### src/rtl/boreal_envelope_bank_if.sv
// Stream bundle for boreal_envelope_bank: sample input side and envelope
// output side, both valid/ready.
//   in_valid/in_ready/in_first/in_x     : channel-interleaved signed samples
//   out_valid/out_ready/out_ch/out_env  : per-channel envelope results
// The block itself uses the slave modport; the sample source / result
// sink uses the master modport.
interface boreal_envelope_bank_if #(
  parameter int W   = 24,
  parameter int CHW = 3
);
  logic                in_valid;
  logic                in_ready;
  logic                in_first;
  logic signed [W-1:0] in_x;
  logic                out_valid;
  logic                out_ready;
  logic [CHW-1:0]      out_ch;
  logic [W-1:0]        out_env;

  modport master (
    output in_valid, in_first, in_x, out_ready,
    input  in_ready, out_valid, out_ch, out_env
  );

  modport slave (
    input  in_valid, in_first, in_x, out_ready,
    output in_ready, out_valid, out_ch, out_env
  );
endinterface

### src/rtl/boreal_envelope_bank.sv
// Multi-channel envelope detector. One squarer and one EMA update unit are
// shared over CH channels whose samples arrive interleaved 0..CH-1. Each
// channel tracks its squared magnitude with a fast attack rate and a slow
// release rate.
// Ports:
//   clk       : clock, rising edge
//   rst       : synchronous active-high reset
//   clr       : synchronous clear of envelopes, pipeline and frame_err
//   bus       : slave side of the sample/envelope stream bundle
//   frame_err : sticky, in_first seen while the channel counter was not 0
// Pipeline: S1 holds the saturated square and its channel; S2 is the output
// register, written together with the channel's envelope state.
module boreal_envelope_bank #(
  parameter int W         = 24,
  parameter int CH        = 8,
  parameter int FRAC      = 16,
  parameter int SHIFT_ATT = 3,
  parameter int SHIFT_REL = 6,
  parameter int CHW       = (CH > 1) ? $clog2(CH) : 1
) (
  input  logic                   clk,
  input  logic                   rst,
  input  logic                   clr,
  boreal_envelope_bank_if.slave  bus,
  output logic                   frame_err
);

  localparam logic [CHW-1:0] LAST_CH = CHW'(CH - 1);

  // (x*x) >> FRAC, saturated to W bits. The square is formed at 2W bits
  // so that x = -2^(W-1) cannot wrap.
  function automatic logic [W-1:0] sat_square(input logic signed [W-1:0] x);
    logic signed [2*W-1:0] xe;
    logic signed [2*W-1:0] sq;
    logic [2*W-1:0]        sh;
    xe = {{W{x[W-1]}}, x};
    sq = xe * xe;
    sh = $unsigned(sq) >> FRAC;
    if (|sh[2*W-1:W]) begin
      sat_square = '1;
    end else begin
      sat_square = sh[W-1:0];
    end
  endfunction

  logic [CHW-1:0]      ch_cnt_r;
  logic                frame_err_r;
  logic                s1_full_r;
  logic [CHW-1:0]      s1_ch_r;
  logic [W-1:0]        s1_mag_r;
  logic [W-1:0]        env_r [CH];
  logic                out_valid_r;
  logic [CHW-1:0]      out_ch_r;
  logic [W-1:0]        out_env_r;

  logic                flush_s;
  logic                s1_adv_s;
  logic                in_ready_s;
  logic                accept_s;
  logic [CHW-1:0]      in_ch_s;
  logic [CHW-1:0]      ch_next_s;
  logic [W-1:0]        mag_s;
  logic [W-1:0]        env_cur_s;
  logic signed [W:0]   diff_s;
  logic signed [W:0]   step_s;
  logic signed [W:0]   env_sum_s;
  logic [W-1:0]        env_new_s;

  assign flush_s = rst | clr;
  // S1 may move on when the output register is empty or being consumed.
  assign s1_adv_s = s1_full_r & (~out_valid_r | bus.out_ready);
  // Combinational from out_ready so a continuous stream sees no bubble;
  // samples offered during rst/clr are dropped.
  assign in_ready_s = ~flush_s & (~s1_full_r | s1_adv_s);
  assign accept_s   = bus.in_valid & in_ready_s;
  assign mag_s      = sat_square(bus.in_x);

  // Channel of the incoming sample and the counter value after it.
  always_comb begin
    in_ch_s   = '0;
    ch_next_s = '0;
    if (bus.in_first) begin
      in_ch_s = '0;
    end else begin
      in_ch_s = ch_cnt_r;
    end
    if (in_ch_s == LAST_CH) begin
      ch_next_s = '0;
    end else begin
      ch_next_s = in_ch_s + CHW'(1'b1);
    end
  end

  // EMA update. env[] is read here only, in the same cycle it is written,
  // so consecutive samples of one channel always see the previous result.
  always_comb begin
    env_cur_s = env_r[s1_ch_r];
    diff_s    = $signed({1'b0, s1_mag_r}) - $signed({1'b0, env_cur_s});
    step_s    = '0;
    if (!diff_s[W] && (diff_s != '0)) begin
      step_s = diff_s >>> SHIFT_ATT;
    end else begin
      step_s = diff_s >>> SHIFT_REL;
    end
    // Floor shift keeps the sum between env and mag; the top-bit guard is
    // purely defensive and never triggers.
    env_sum_s = $signed({1'b0, env_cur_s}) + step_s;
    if (env_sum_s[W]) begin
      env_new_s = '1;
    end else begin
      env_new_s = env_sum_s[W-1:0];
    end
  end

  // Channel counter and sticky framing error.
  always_ff @(posedge clk) begin
    if (flush_s) begin
      ch_cnt_r    <= '0;
      frame_err_r <= 1'b0;
    end else if (accept_s) begin
      ch_cnt_r <= ch_next_s;
      if (bus.in_first && (ch_cnt_r != '0)) begin
        frame_err_r <= 1'b1;
      end
    end
  end

  // Stage S1: squared magnitude and channel of the accepted sample.
  always_ff @(posedge clk) begin
    if (flush_s) begin
      s1_full_r <= 1'b0;
      s1_ch_r   <= '0;
      s1_mag_r  <= '0;
    end else if (accept_s) begin
      s1_full_r <= 1'b1;
      s1_ch_r   <= in_ch_s;
      s1_mag_r  <= mag_s;
    end else if (s1_adv_s) begin
      s1_full_r <= 1'b0;
    end
  end

  // Output register; holds its contents while stalled.
  always_ff @(posedge clk) begin
    if (flush_s) begin
      out_valid_r <= 1'b0;
      out_ch_r    <= '0;
      out_env_r   <= '0;
    end else if (s1_adv_s) begin
      out_valid_r <= 1'b1;
      out_ch_r    <= s1_ch_r;
      out_env_r   <= env_new_s;
    end else if (bus.out_ready) begin
      out_valid_r <= 1'b0;
    end
  end

  // Per-channel envelope state, written only when S1 moves to the output.
  always_ff @(posedge clk) begin
    if (flush_s) begin
      for (int i = 0; i < CH; i++) begin
        env_r[i] <= '0;
      end
    end else if (s1_adv_s) begin
      env_r[s1_ch_r] <= env_new_s;
    end
  end

  assign bus.in_ready  = in_ready_s;
  assign bus.out_valid = out_valid_r;
  assign bus.out_ch    = out_ch_r;
  assign bus.out_env   = out_env_r;
  assign frame_err     = frame_err_r;

endmodule

### src/flat_wrapper.sv
// flat-port wrapper written by rule: the top's interface ports become plain ports
module boreal_envelope_bank_flat 
#(
  parameter int W         = 24,
  parameter int CH        = 8,
  parameter int FRAC      = 16,
  parameter int SHIFT_ATT = 3,
  parameter int SHIFT_REL = 6,
  parameter int CHW       = (CH > 1) ? $clog2(CH) : 1
)
  (clk, rst, clr, frame_err, bus_in_valid, bus_in_first, bus_in_x, bus_out_ready, bus_in_ready, bus_out_valid, bus_out_ch, bus_out_env);
  boreal_envelope_bank_if #(.W(W), .CHW(CHW)) bus_i ();
  input  logic clk;
  input  logic rst;
  input  logic clr;
  output logic frame_err;
  input wire logic [$bits(bus_i.in_valid)-1:0] bus_in_valid;
  input wire logic [$bits(bus_i.in_first)-1:0] bus_in_first;
  input wire logic [$bits(bus_i.in_x)-1:0] bus_in_x;
  input wire logic [$bits(bus_i.out_ready)-1:0] bus_out_ready;
  output wire logic [$bits(bus_i.in_ready)-1:0] bus_in_ready;
  output wire logic [$bits(bus_i.out_valid)-1:0] bus_out_valid;
  output wire logic [$bits(bus_i.out_ch)-1:0] bus_out_ch;
  output wire logic [$bits(bus_i.out_env)-1:0] bus_out_env;
  assign bus_i.in_valid = bus_in_valid;
  assign bus_i.in_first = bus_in_first;
  assign bus_i.in_x = bus_in_x;
  assign bus_i.out_ready = bus_out_ready;
  assign bus_in_ready = bus_i.in_ready;
  assign bus_out_valid = bus_i.out_valid;
  assign bus_out_ch = bus_i.out_ch;
  assign bus_out_env = bus_i.out_env;
  boreal_envelope_bank #(.W(W), .CH(CH), .FRAC(FRAC), .SHIFT_ATT(SHIFT_ATT), .SHIFT_REL(SHIFT_REL), .CHW(CHW)) u_core (.clk(clk), .rst(rst), .clr(clr), .bus(bus_i), .frame_err(frame_err));
endmodule
### config.mk
export PLATFORM = ihp-sg13g2
export DESIGN_NAME = boreal_envelope_bank_flat
export DESIGN_NICKNAME = d
export VERILOG_FILES = /design/src/rtl/boreal_envelope_bank_if.sv /design/src/rtl/boreal_envelope_bank.sv /design/src/flat_wrapper.sv
export SDC_FILE = /design/constraint.sdc
export NUM_CORES = 2
export LEC_CHECK = 0
export ABC_CLOCK_PERIOD_IN_PS = 5600
export BUFFER_PORTS_ARGS = -buffer_cell sg13g2_buf_2
export CAP_MARGIN = 30
export CORE_MARGIN = 20
export CORE_UTILIZATION = 58
export DETAILED_ROUTE_END_ITERATION = 10
export GPL_TIMING_DRIVEN = 1
export HOLD_SLACK_MARGIN = 0.05
export PLACE_DENSITY = 0.79
export SYNTH_ARGS = -nofsm -noshare
export SYNTH_HDL_FRONTEND = slang
export SYNTH_SLANG_ARGS = --single-unit
export TNS_END_PERCENT = 30
### constraint.sdc
create_clock -name clk -period 5.6 [get_ports clk]
set_input_delay 0.56 -clock clk [delete_from_list [all_inputs] [get_ports clk]]
set_output_delay 0.56 -clock clk [all_outputs]
set_load 0.03 [all_outputs]
After elaboration in Yosys (flattened, before gate mapping)
Memory sizes are Yosys's and may differ from the RTL's. A register that Yosys moved wholly into a read port is not among the register bits.
Cells that the tools add are included.
- multiplexer cells: 19
- $add $sub $neg: 3
- multiply operators: 1
- equality and inequality tests: 1
- reductions and logical operators: 10
- bitwise operators: 9
- operators with widths (cell ; count):
    $mux 24 ; 3
    $mul 24x24->48 ; 1
    $add 25x22->25 ; 1
    $reduce_bool 25->1 ; 1
    $sub 24x24->25 ; 1
    $reduce_or 24->1 ; 1
    $mux 21 ; 1
    $mux 3 ; 5
    $mux 1 ; 10
    $reduce_or 8->1 ; 1
    $reduce_bool 2->1 ; 2
    $add 3x1->3 const B ; 1
    $and 1x1->1 ; 3
    $eq 3x3->1 const B ; 1
    $not 1->1 ; 3
    $or 1x1->1 ; 3
    $reduce_bool 3->1 ; 1
    $logic_and 1x1->1 ; 2
    $reduce_and 2->1 ; 1
    $logic_not 1->1 ; 1
- memory bits (writable): 192
- register bits after elaboration: 60
- bits of input ports: 30
- memories kept: 1
- memory list (memory ; words ; bits a word ; rd ports ; clocked after Yosys merged registers in ; write ports ; line ; RTL):
    u_core.env_r ; 8 ; 24 ; 1 ; 1 ; 8 ; boreal_envelope_bank.sv:51 ; logic [W-1:0] env_r [CH];

Logic depth before layout (Yosys ltp)
- depth after elaboration: 8
- depth in mapped cells: 41
- mapped depth without buffers: 28

Worst setup path after synthesis
Ideal clock, no wire load.
- path type: input to register
- start point: input bus_in_x[3]
- end point: register u_core.s1_mag_r[13]
- slack: 0.942 ns
- data arrival time: 4.527 ns
- library setup time: 0.132 ns
- required time: 5.468 ns
- buffers on the path: 7
- stages: 35
- cells stage by stage: buf_4 > buf_8 > nand2_1 > o21ai_1 > buf_4 > xor2_1 > xor2_1 > a21oi_1 > a22oi_1 > xor2_1 > xnor2_1 > mux2_1 > nand4_1 > nand4_1 > xnor2_1 > xnor2_1 > xor2_1 > and2_1 > buf_2 > and3_1 > buf_2 > a221oi_1 > nand2b_1 > nand3_1 > a21oi_2 > o21ai_1 > a21oi_2 > o21ai_1 > a21oi_1 > nor4_1 > nand3_1 > nor4_2 > buf_8 > buf_16 > a22oi_1
- word-level cells in the longest chain between the ends: 3
- RTL lines (what ; line ; RTL):
    from (decl) ; flat_wrapper.sv:19 ; input wire logic [$bits(bus_i.in_x)-1:0] bus_in_x;
    $mul 24x24->48 (*) ; boreal_envelope_bank.sv:37 ; sq = xe * xe;
    $reduce_or 8->1 ; boreal_envelope_bank.sv:39 ; if (|sh[2*W-1:W]) begin
    $mux 24 (*) ; boreal_envelope_bank.sv:39 ;
    to (signal assigned) ; boreal_envelope_bank.sv:137 ; s1_mag_r <= mag_s;
    to (decl) ; boreal_envelope_bank.sv:50 ; logic [W-1:0] s1_mag_r;
Mark *: on every way between the ends. The rest lies on a longest branch, timed or not.
A chain may end at the register's enable or synchronous reset.

Worst setup path in the final report
- start point: input bus_in_x[9]
- end point: register u_core.s1_mag_r[20]
The elaborated chain is that of the path after synthesis.

==> flow_summary_export.csv <==
group,metric,value,unit
floorplan,die_area,164000,µm²
clocking,htree_levels,3,
setup_path,worstPathMaxFanout,8,
clocking,clkTransAtPathRegs,20,ps
sta,drv_fanout,0,
yosys,ys_types,39,
global_route,grt_max_degree,9,
layout,syn_to_final_growth,3.32,%
yosys,ys.flop_type,"dfrbpq_1",
clocking,cts_tree,"done",
yosys,yosysWarnings,1,
clocking,clock_path_buffers,3,
place,port-buffer-count,59,
setup_path,cp_slowest_stage_delay,280,ps
routing,num_vias,44826,
run,maxCapViolCount,0,
floorplan,tapCellCount,0,
global_route,grt_pass1_wl,267000,µm
status,status,"finished, final reports clean",
global_route,grt_overflow,0,
sta,setup_violations,0,
routing,drc,0,
setup_path,cp_data_required_time,5720,ps
floorplan,die_x,404,µm
routing,viasPerCell,6.59,
setup_path,worstPathArrival,5490,ps
routing,firstDrtPassIters,5,
yosys,synth.avg_cell_area,11.9,µm²
global_route,grt_pass1_vias,41500,
yosys,yosysSeqAreaShare,16.2,%
layout,multi_input_area,56400,µm²
routing,initialDrtViolationCount,3200,
layout,nets,6831,
clocking,root_buffer,"buf_16",
min_path,min_path_type,"reg -> reg",
layout,drive_gt1_share,4.37,%
layout,postLayoutCoreUtil,60.9,%
global_route,antenna_found_initial,0,
routing,avgRoutedWirePerCell,25.4,µm
sta,fmax,186,MHz
routing,ant_nets,0,
routing,drt-total-wl,173000,µm
setup_path,crit_family,"simple AND/OR/NAND/NOR gates",
sta,finalHoldViolCount,0,
sta,drv_slew,0,
yosys,netlist_instances,6457,
yosys,yosys-top-cells-area,"dfrbpq_1 (16%), xnor2_1 (15%), o21ai_1 (8.8%)",
clocking,clock-sinks,255,
clocking,cts_buffers,41,
sta,tightest_slew,513,ps
yosys,yosysMostFrequentCell,"xnor2_1",
yosys,yosysTopAreaCellShare,16.2,%
setup_path,crit_buf_inv,8,
yosys,syn-cell-area,77000,µm²
layout,design_area,79600,µm²
setup_path,cp_slowest_cell,"nor4_1",
sta,fin_ws,233,ps
setup_path,cp-start-kind,"primary input",
setup_path,path_class,"in -> reg",
sta,skew,10.6,ps
layout,num-fill-cells,7297,
floorplan,start_util,59.0,%
place,dp.final_hpwl,144000,µm
place,gp_congestion,0.543,
sta,min_period_over_period,95.8,%
yosys,ys_seq_elements,255,
sta,relSlewSlack,79.5,%
floorplan,fp-row-count,95,
layout,insertedDiodeCount,0,
floorplan,fp.dieH,404,µm
setup_path,critPathCaptureType,"register",
global_route,grt_usage,13.1,%
place,place_area,76500,µm²
yosys,synthTopCellsByCount,"xnor2_1 (810), o21ai_1 (747), nand2_1 (698)",
yosys,yosysTopAreaCell,"dfrbpq_1",
clocking,hold_buffers,0,
clocking,clk_latency,260,ps
sta,min_period,5370,ps
layout,area.sequential,12500,µm²
place,pre_cts_slack,-93.4,ps
floorplan,coreArea,131000,µm²
floorplan,io_pins,60,
worst paths after layout:
kind	start	endpoint	slack [ps]	cells after the start
min reg2reg	u_core.frame_err	u_core.frame_err	280	2
min	u_core.frame_err	u_core.frame_err	280	2
max	bus_in_x[9]	u_core.s1_mag_r[20]	230	35
max reg2reg	register	u_core.env_r[1][23]	330	32
layout make-up:
cell class	count	area share, %
multi-input combinational	5317	70.9
inverter	166	1.15
timing repair buffer	765	7.58
tie	255	2.32
clock buffer	41	2.34
clock inverter	1	0.00684
sequential	255	15.7
placed cells by master, fill, tap and decap left out, types with 145 or more instances in the layout:
cell type / Yosys / layout
xor2_1: 323 / 323
nand2b_1: 147 / 145
dfrbpq_1: 255 / 254
buf_2: 137 / 158
nand2_1: 698 / 692
nor2_1: 519 / 517
buf_1: 433 / 589
a21oi_1: 426 / 422
o21ai_1: 747 / 747
inv_1: 163 / 162
a22oi_1: 166 / 166
a21o_1: 162 / 160
tiehi: 1 / 255
nand3_1: 344 / 344
xnor2_1: 810 / 810
registers in the layout, summed over array words and instances (netlist names), named ones only:
register / flops
u_core.bus.out_ch: 3
u_core.bus.out_env: 24
u_core.bus.out_valid: 1
u_core.ch_cnt_r: 3
u_core.env_r: 192
u_core.frame_err: 1
u_core.s1_ch_r: 3
u_core.s1_full_r: 1
u_core.s1_mag_r: 24
per-layer routing:
layer   vias up  routed length [µm]  GRT usage [%]
Metal5        -                 288        0.00413
Metal2    20483               84300           32.1
Metal1    22274                   -              -
Metal3     2027               73900           20.4
Metal4       42               14600          0.855
worst reg2reg max path: cells and delay by family, from the launching register on:
kind	cells	stage delay (ps)
AOI/OAI and AO/OA	13	1990
and+or+nand+nor	11	1420
buffers and inverters	7	1010
muxes	1	400
DFF	1	320
metrics by stage:
stage	hold slack [ps]	cells	TNS (ps)
global route	298	6800	-290
CTS	285	6678	0
floorplan	266	6711	0
detailed placement	277	6636	-1290
finish	282	6800	0
global placement	274	6636	0
repair_timing:
action,in CTS,in global routing
resized for setup,2,50
endpoints found under the setup margin,5,85
setup buffers,0,122
pin swaps,0,83
logic make-up (layout without fill, tap and decap cells):
logic type | count (synthesis) | count (layout) | synth area share (%)
DFF | 255 | 255 | 16.2
other | 1 | 255 | 0.00942
muxes | 148 | 148 | 4.16
xor gates and xnor gates | 1133 | 1133 | 21.3
and+or+nand+nor | 2459 | 2459 | 27.3
buffers and inverters | 884 | 973 | 10.7
AOI/OAI and AO/OA | 1577 | 1577 | 20.3
Power is left out: the tool's default activity adds up to more than one toggle a clock period on the data nets, which glitch-free logic cannot reach.
